`config.mk`:
```
export PLATFORM = asap7
export DESIGN_NAME = elastic_pipeline_register
export DESIGN_NICKNAME = d
export VERILOG_FILES = /design/src/rtl/elastic_pipeline_register.sv
export SDC_FILE = /design/constraint.sdc
export NUM_CORES = 1
export LEC_CHECK = 0
export ABC_AREA = 1
export BUFFER_PORTS_ARGS = -buffer_cell BUFx2_ASAP7_75t_R
export CORE_MARGIN = 1.2
export CORE_UTILIZATION = 30
export CORNER = TC
export CTS_CLUSTER_DIAMETER = 30
export CTS_CLUSTER_SIZE = 40
export DETAILED_ROUTE_END_ITERATION = 12
export GPL_TIMING_DRIVEN = 0
export SLEW_MARGIN = 30
export SYNTH_ARGS = -nofsm -noshare
export SYNTH_HDL_FRONTEND = slang
export SYNTH_SLANG_ARGS = --single-unit
```
`constraint.sdc`:
```
# times in ps, capacitances in fF
create_clock -name clk -period 570 [get_ports clk]
set_input_delay 114 -clock clk [delete_from_list [all_inputs] [get_ports clk]]
set_output_delay 114 -clock clk [all_outputs]
set_load 2 [all_outputs]
```
`src/rtl/elastic_pipeline_register.sv`:
```
// Purpose : STAGES-deep valid/ready register chain with bubble collapse and an optional
//           one-entry input skid buffer (SKID=1) that makes in_ready a pure register output.
// Latency : STAGES cycles from input acceptance to out_valid; the skid adds none when unused.
// Backpr. : stage i advances when it is empty or stage i+1 advances; capacity STAGES+SKID beats.
//
// Ports:
//   clk, rst_n             single clock, synchronous active-low reset
//   in_valid/in_ready/in_data     upstream stream
//   out_valid/out_ready/out_data  downstream stream (out_data = last stage payload)
//   occupancy              registered count of beats held (stages + skid)
//   flush                  only when ELASTIC_PIPE_FLUSH_EN is defined: synchronous discard of all
//                          held beats; blocks both transfers while high
module elastic_pipeline_register #(
    parameter int DATA_WIDTH = 32,
    parameter int STAGES     = 2,
    parameter int SKID       = 1,
    parameter int OCC_W      = $clog2(STAGES + SKID + 1)
) (
    input  logic                  clk,
    input  logic                  rst_n,
`ifdef ELASTIC_PIPE_FLUSH_EN
    input  logic                  flush,
`endif
    input  logic                  in_valid,
    output logic                  in_ready,
    input  logic [DATA_WIDTH-1:0] in_data,
    output logic                  out_valid,
    input  logic                  out_ready,
    output logic [DATA_WIDTH-1:0] out_data,
    output logic [OCC_W-1:0]      occupancy
);

    logic                  flush_w;

    logic [STAGES-1:0]     valid_q, valid_d;
    logic [DATA_WIDTH-1:0] data_q [STAGES];
    logic [DATA_WIDTH-1:0] data_d [STAGES];
    logic                  skid_valid_q, skid_valid_d;
    logic [DATA_WIDTH-1:0] skid_data_q, skid_data_d;
    logic [OCC_W-1:0]      occ_q, occ_d;

    logic [STAGES-1:0]     stage_rdy;
    logic                  in_rdy_raw;
    logic                  in_fire, out_fire;
    logic                  src_valid;
    logic [DATA_WIDTH-1:0] src_data;

`ifdef ELASTIC_PIPE_FLUSH_EN
    assign flush_w = flush;
`else
    assign flush_w = 1'b0;
`endif

    // A stage can load if it or any stage after it is empty, or the sink is taking a beat.
    // Computed with a running accumulator so the chain is a plain OR tree per stage.
    always_comb begin : ready_chain
        logic acc;
        acc       = out_ready;
        stage_rdy = '0;
        for (int i = STAGES - 1; i >= 0; i--) begin
            acc          = acc || !valid_q[i];
            stage_rdy[i] = acc;
        end
    end

    always_comb begin
        in_rdy_raw = (SKID != 0) ? !skid_valid_q : stage_rdy[0];
        in_ready   = in_rdy_raw && rst_n && !flush_w;
        out_valid  = valid_q[STAGES-1] && rst_n && !flush_w;
        out_data   = data_q[STAGES-1];
        in_fire    = in_valid && in_ready;
        out_fire   = out_valid && out_ready;
        occupancy  = occ_q;
    end

    always_comb begin
        valid_d      = valid_q;
        data_d       = data_q;
        skid_valid_d = skid_valid_q;
        skid_data_d  = skid_data_q;

        // A parked skid beat is older than anything on the input, so it feeds stage 0 first;
        // in_ready is low whenever the skid is full, so no input beat competes with it.
        if (skid_valid_q) begin
            src_valid = 1'b1;
            src_data  = skid_data_q;
        end else begin
            src_valid = in_fire;
            src_data  = in_data;
        end

        for (int i = STAGES - 1; i >= 1; i--) begin
            if (stage_rdy[i]) begin
                valid_d[i] = valid_q[i-1];
                if (valid_q[i-1]) begin
                    data_d[i] = data_q[i-1];
                end
            end
        end

        if (stage_rdy[0]) begin
            valid_d[0] = src_valid;
            if (src_valid) begin
                data_d[0] = src_data;
            end
        end

        if (SKID != 0) begin
            if (skid_valid_q) begin
                if (stage_rdy[0]) begin
                    skid_valid_d = 1'b0;
                end
            end else if (in_fire && !stage_rdy[0]) begin
                skid_valid_d = 1'b1;
                skid_data_d  = in_data;
            end
        end

        occ_d = occ_q + OCC_W'(in_fire) - OCC_W'(out_fire);

        // Flush drops the beats but leaves payload registers as they are.
        if (flush_w) begin
            valid_d      = '0;
            skid_valid_d = 1'b0;
            occ_d        = '0;
        end
    end

    always_ff @(posedge clk) begin
        if (!rst_n) begin
            valid_q      <= '0;
            skid_valid_q <= 1'b0;
            skid_data_q  <= '0;
            occ_q        <= '0;
            for (int i = 0; i < STAGES; i++) begin
                data_q[i] <= '0;
            end
        end else begin
            valid_q      <= valid_d;
            skid_valid_q <= skid_valid_d;
            skid_data_q  <= skid_data_d;
            occ_q        <= occ_d;
            for (int i = 0; i < STAGES; i++) begin
                data_q[i] <= data_d[i];
            end
        end
    end

endmodule
```
# After elaboration in Yosys (flattened, before gate mapping)
# Cells that the tools add are included.
# classes
n_mux	5
addsub	2
bitwise	1
n_reduce_logical	14
# op_table
operator	n
2-to-1 mux 32 bit	1
AND reduction 2 bit	3
logical AND 1 bit	5
logical NOT 1 bit	4
2-to-1 mux 1 bit	4
adder 2 x 1 -> 2 bit	1
logical OR 1 bit	2
subtractor 2 x 1 -> 2 bit	1
inverter 1 bit	1
# totals
regBits	101
inputBits	36
word_cells	29
out_inout_bits	36

# Longest topological paths before layout
# Gate-level depths: netlist of the first run.
# logic_depth
depth_word	7
ltp_mapped	8

# Worst setup path after synthesis of the first run
# No wires, ideal clock.
# synth_timing
kind	input to output
startpoint	input port rst_n
endpoint	output port out_valid
path_stages	4
path_slack_ps	234.3
n_path_buf	2
t_required_ps	456.0
arrival_time_ps	221.7
cell_sequence	BUFx6f INVx3 BUFx2 NOR2x1
# synth_between
elab_chain_len	1
# synth_lines
item	line_no	rtl
start, declared	20	input logic rst_n,
logical AND 1 bit	69	out_valid = valid_q[STAGES-1] && rst_n && !flush_w;
end, declared	27	output logic out_valid,
# No other way between the ends.

# Final worst setup path of the first run
# Ends and elaborated chain as after synthesis.

==> impl_metrics.yaml, run 1 <==
outcome:
  run_status: "completed"
finish:
  final_util_pct: 35.4
  layout_commonest_cell: "BUFx2"
  diodes: 0
  nets: 643
  drive_gt1_share_pct: 38.1
  area_delta_synth_final_pct: 14.7
  final_cell_mix: "BUFx2, DFFHQNx1, INVx1, AOI21x1, NOR2x1"
  fin_area_um2: 79.4
  fin_cells: 721
timing:
  max_slew_margin_pct: 80.3
  max_freq_mhz: 2730
  tightest_slew_ps: 63.2
  hold_viol_final: 0
  clock_skew_ps: 6.48
  finalSetupTns_ps: 0
  fin_crit_sh_pct: 64.3
  rsz0062_at_grt: "false"
  fin_crit_ps: 366
  drv_slew: 0
  setup_violations: 0
clocking:
  cts.repair.resized: 0
  cts_max_level: 3
  clkLatencyLatePin_ps: 67
  clock_tree.root_cell: "BUFx4"
  cts_buffers: 9
  cts_setup_buffers: 0
  clkSinkCount: 101
  cts_tree: "done"
  holdBufCountCts: 0
  clk_pin_slew_ps: 30
  clock_path_buffers: 2
power:
  powerDensity_mw_per_mm2: 5180
  pwr-share-comb_pct: 13.9
  peakVddDrop_uv: 1430
  leakage_uw: 0.0720
  intPower_uw: 305
  p_sw_uw: 106
  seqPwrFrac_pct: 55.0
  clock_power_share_pct: 31.1
  swShare_pct: 25.8
yosys:
  synth_fp_nets: 562
  synthCells: 526
  ys_warn_count: 1
  syn_area_per_cell_um2: 0.132
  synth.ff_latch_count: 101
  synth_seq_area_share_pct: 42.5
  synth_cell_types: 26
  async_flop_share_pct: 0
  synth_top_area_cell: "DFFHQNx1"
  netlist_area_um2: 69.2
  ys.flop_type: "DFFHQNx1"
  synth_top_area_share_pct: 42.5
  synthTopCellsByArea: "DFFHQNx1, AOI21x1, OAI21x1"
place:
  place.gp.congestion: 0.538
  hpwl_um: 1030
  dp_cells: 706
  numPortBuffers: 70
  placed_area_um2: 77.5
floorplan:
  dieArea_um2: 309
  die_y_um: 17.6
  num_rows: 55
  die_w_um: 17.6
  start_util_pct: 30.8
  io_pins: 72
  core_area_um2: 225
hold_path:
  hold_path_class: "reg2reg"
  hp-start: "data_q[62]"
  min_to: "data_q[62]"
  worstHoldPathCells: 1
worst_setup_path:
  critical_path_arrival_ps: 252
  cp.required_ps: 456
  crit_path_start_kind: "input port"
  crit_fanout: 10
  end_kind: "primary output"
  path_class: "in2out"
  reg2reg_depth: 6
  regToRegSetupSlack_ps: 323
  r2r-end: "out_data[13]"
  rr_startpoint: "valid_q[1]"
flow_run:
  maxCapViolCount: 0
global_routing:
  grt_use_total_pct: 5.40
  gr-total-overflow: 0
  grt_pass1_wl_um: 2140
  grt_pass1_vias: 4276
  grt_max_degree: 16
route:
  viasPerCell: 6.17
  drt_iter0_drc: 115
  drc: 0
  drt_first_pass_iters: 4
  wirelength_um: 1310
  ant_nets: 0
  avgRoutedWirePerCell_um: 1.82
  via_count: 4445
power by group through the flow:
| stage | Clock (uW) | Combinational [uW] | Sequential [uW] |
|---|---|---|---|
| 2_1_floorplan | 0 | 43.8 | 234 |
| 3_3_place_gp | 0 | 57.4 | 235 |
| 3_5_place_dp | 0 | 57.8 | 235 |
| 4_1_cts | 130 | 58.0 | 226 |
| 5_1_grt | 136 | 60.9 | 227 |
| 6_report | 128 | 57.2 | 226 |
Yosys cell counts, types with 2 or more instances:
cell type,count
NAND2x2,3
BUFx12f,4
NAND2x1,34
BUFx2,45
NOR3x1,3
DFFHQNx1,101
BUFx4f,2
OA211x2,32
AND2x2,2
AO21x1,33
AOI21x1,67
OA21x2,33
BUFx3,12
BUFx6f,7
NOR2x1,35
AND3x1,2
OAI21x1,33
INVx1,69
NOR2x2,2
state kept, by name (all words and copies together) (netlist names):
name and flops:
occupancy 2, out_data 32, valid_q 2, data_q 32
skid_data_q 32, skid_valid_q 1
critical path, stage by stage:
cell and delay, ps:
BUFx6f 19, INVx3 22, BUFx2 48, NOR2x1 19
BUFx2 26
per-layer routing:
| metal | wire [um] | part of all wire, % | track usage [%] | vias to the layer above |
|---|---|---|---|---|
| M7 | 0 | 0 | 0 | - |
| M6 | 0 | 0 | 0 | 0 |
| M5 | 58 | 4.4 | 2.20 | 0 |
| M4 | 67 | 5.1 | 1.22 | 54 |
| M3 | 601 | 46 | 10.2 | 163 |
| M2 | 584 | 45 | 12.8 | 2392 |
| M1 | - | - | - | 1836 |
per-stage QoR:
step | setup slack, ps | power, uW | hold WS [ps]
2_1_floorplan | 234 | 278 | 51.4
3_3_place_gp | 204 | 293 | 52.9
3_5_place_dp | 203 | 293 | 53.1
4_1_cts | 203 | 414 | 52.5
5_1_grt | 196 | 424 | 53.1
6_report | 204 | 411 | 52.0
worst max path at each step:
stage | from | endpoint | slack (ps) | cells after the start
after floorplan | rst_n | out_valid | 234 | 4
after global placement | rst_n | out_valid | 204 | 5
after detailed placement | rst_n | out_valid | 203 | 5
after CTS | rst_n | out_valid | 203 | 5
after global routing | rst_n | out_valid | 196 | 5
final | rst_n | out_valid | 204 | 5
cell type report:
class | count | area, um2
Fill cell | 1093 | 145
Multi-Input combinational cell | 282 | 29.8
Sequential cell | 101 | 29.5
Buffer | 71 | 6.74
Timing Repair Buffer | 70 | 5.10
Inverter | 72 | 3.24
Tap cell | 110 | 3.21
Clock buffer | 14 | 1.78
Clock inverter | 1 | 0.117
cell families after synthesis:
| family | after synthesis | share of synthesized area [%] |
|---|---|---|
| AOI/OAI and AO/OA | 199 | 31.4 |
| and+or+nand+nor | 83 | 11.6 |
| DFF | 101 | 42.5 |
| buffers and inverters | 143 | 14.4 |
No activity file was read; power rests on OpenSTA's default activity.
==> run 2, diff against run 1 <==
--- a/config.mk
+++ b/config.mk
@@ -5,7 +5,7 @@
 export SDC_FILE = /design/constraint.sdc
 export NUM_CORES = 1
 export LEC_CHECK = 0
-export ABC_AREA = 1
+export ABC_AREA = 0
 export BUFFER_PORTS_ARGS = -buffer_cell BUFx2_ASAP7_75t_R
 export CORE_MARGIN = 1.2
 export CORE_UTILIZATION = 30
==> constraint.sdc (replaced) <==
# times in ps, capacitances in fF
create_clock -name clk -period 310 [get_ports clk]
set_input_delay 62 -clock clk [delete_from_list [all_inputs] [get_ports clk]]
set_output_delay 62 -clock clk [all_outputs]
set_load 2 [all_outputs]
==> impl_metrics.yaml, run 2 <==
worst_setup_path:
  reg2reg_depth: 7
  path_class: "reg2out"
  crit_fanout: 5
  cp.required_ps: 248
  end_kind: "primary output"
  critical_path_arrival_ps: 212
  cp-startpoint: "valid_q[1]"
  rr_startpoint: "skid_valid_q"
  crit_path_start_kind: "register"
power:
  powerDensity_mw_per_mm2: 10300
  leakage_uw: 0.0711
  peakVddDrop_uv: 2580
flow_run:
  maxCapViolCount: 0
route:
  via_count: 4201
  ant_nets: 0
  drt_first_pass_iters: 4
  avgRoutedWirePerCell_um: 1.87
  wirelength_um: 1270
  drt_iter0_drc: 49
  drc: 0
  viasPerCell: 6.17
timing:
  finalSetupTns_ps: 0
  hold_viol_final: 0
  setup_violations: 0
  fin_crit_ps: 274
  max_slew_margin_pct: 82.2
  fin_crit_sh_pct: 88.5
  tightest_slew_ps: 56.8
  rsz0062_at_grt: "false"
  clock_skew_ps: 5.11
  max_freq_mhz: 3650
  drv_slew: 0
floorplan:
  start_util_pct: 30.5
  io_pins: 72
  die_y_um: 17.2
  die_w_um: 17.2
  num_rows: 54
  core_area_um2: 214
  dieArea_um2: 295
yosys:
  ys_warn_count: 1
  synth_cell_types: 20
  synth.ff_latch_count: 101
  netlist_area_um2: 65.4
  async_flop_share_pct: 0
  synth_top_area_cell: "DFFHQNx1"
  synth_top_area_share_pct: 45.0
  yosysMostFrequentCell: "DFFHQNx1"
  ys.flop_type: "DFFHQNx1"
  synth_seq_area_share_pct: 45.0
  synthTopCellsByArea: "DFFHQNx1, OA211x2, NAND2x1"
  synth_common_cells: "DFFHQNx1, NAND2x1, OA211x2"
  syn_area_per_cell_um2: 0.134
  synth_fp_nets: 525
  synthCells: 489
clocking:
  cts_max_level: 3
  cts_setup_buffers: 0
  holdBufCountCts: 0
  clk_pin_slew_ps: 30
  cts.repair.resized: 0
  clock_tree.root_cell: "BUFx4"
  clkSinkCount: 101
  clkLatencyLatePin_ps: 66
  cts_tree: "done"
  cts_buffers: 9
  clock_path_buffers: 2
hold_path:
  hold_path_class: "in2reg"
  hp-start: "in_data[6]"
  worstHoldPathCells: 2
global_routing:
  grt_pass1_wl_um: 2030
  gr-total-overflow: 0
  grt_pass1_vias: 4094
  grt_max_degree: 20
  grt_use_total_pct: 5.28
place:
  numPortBuffers: 70
  place.gp.congestion: 0.537
  hpwl_um: 1010
finish:
  final_cell_mix: "BUFx2, DFFHQNx1, NAND2x1, OA211x2, INVx1"
  diodes: 0
  multi_input_comb_area_um2: 27.9
  nets: 604
  fill_cells: 1061
  area_delta_synth_final_pct: 16.0
  layout_commonest_cell: "BUFx2"
  drive_gt1_share_pct: 46.2
  final_util_pct: 35.4
  regArea_um2: 29.5
outcome:
  run_status: "completed"
[run 2: cell types whose count changed after synthesis, moves of 2 or more]
cell | previous run | this run
NOR2x1 | 35 | 33
INVx1 | 69 | 37
OA211x2 | 32 | 97
BUFx4f | 2 | 4
NAND2x2 | 3 | 0
BUFx3 | 12 | 6
AOI21x1 | 67 | 0
XNOR2x2 | 0 | 2
BUFx2 | 45 | 54
BUFx6f | 7 | 5
NAND2x1 | 34 | 99
OAI21x1 | 33 | 0
OA21x2 | 33 | 4
AND2x2 | 2 | 4
[run 2: worst paths after layout]
check	endpoint	slack, ps
max	out_valid	36
min	skid_data_q[6]	25
max reg2reg	skid_data_q[22]	49
min reg2reg	out_data[7]	75
[run 2: layout make-up]
type / count / area share, %
plain buffers: 70 / 8.28
clock inverters: 2 / 0.250
inverters: 37 / 2.13
clock buffers: 14 / 2.88
multi-input cells: 279 / 36.7
flip-flops and latches: 101 / 38.8
repair buffers: 70 / 6.73
well taps: 108 / 4.15
[run 2: cells by family after synthesis]
family                 Yosys count  share of synthesized area, %
AO/OA/AOI/OAI                  134                          22.3
XOR/XNOR                         2                         0.491
buffers and inverters          109                          12.3
flip-flops                     101                          45.0
AND/OR/NAND/NOR                143                          19.8
[run 2: layer usage]
layer / global-route usage, % / wire [um]
M5: 1.78 / 48
M6: 0 / 0
M4: 2.07 / 96
M2: 11.5 / 533
M3: 10.4 / 596
M7: 0 / 0
[run 2: per-stage QoR]
step	worst slack [ps]	hold WS, ps	power (uW)	instances	cell area, um2
after floorplan	72.7	74.3	500	489	65.4
after global placement	34.6	75.6	526	667	73.6
after detailed placement	34.6	75.9	528	667	73.6
after CTS	6.24	23.3	787	682	75.9
after global routing	25.8	20.2	804	681	75.9
final	35.7	25.4	782	681	75.9
[run 2: report_power, final]
| group | switching, uW | internal [uW] | total, uW | leakage, uW |
|---|---|---|---|---|
| combinational | 44.2 | 51.2 | 95.5 | 0.0454 |
| sequential | 10.7 | 404 | 415 | 0.0225 |
| clock | 129 | 143 | 271 | 0.00325 |
| total | 184 | 598 | 782 | 0.0711 |
[run 2: critical path: stages, from the launching register on]
cell and delay (ps):
DFFHQNx1 75, INVx1 24, AND2x2 26, BUFx2 21
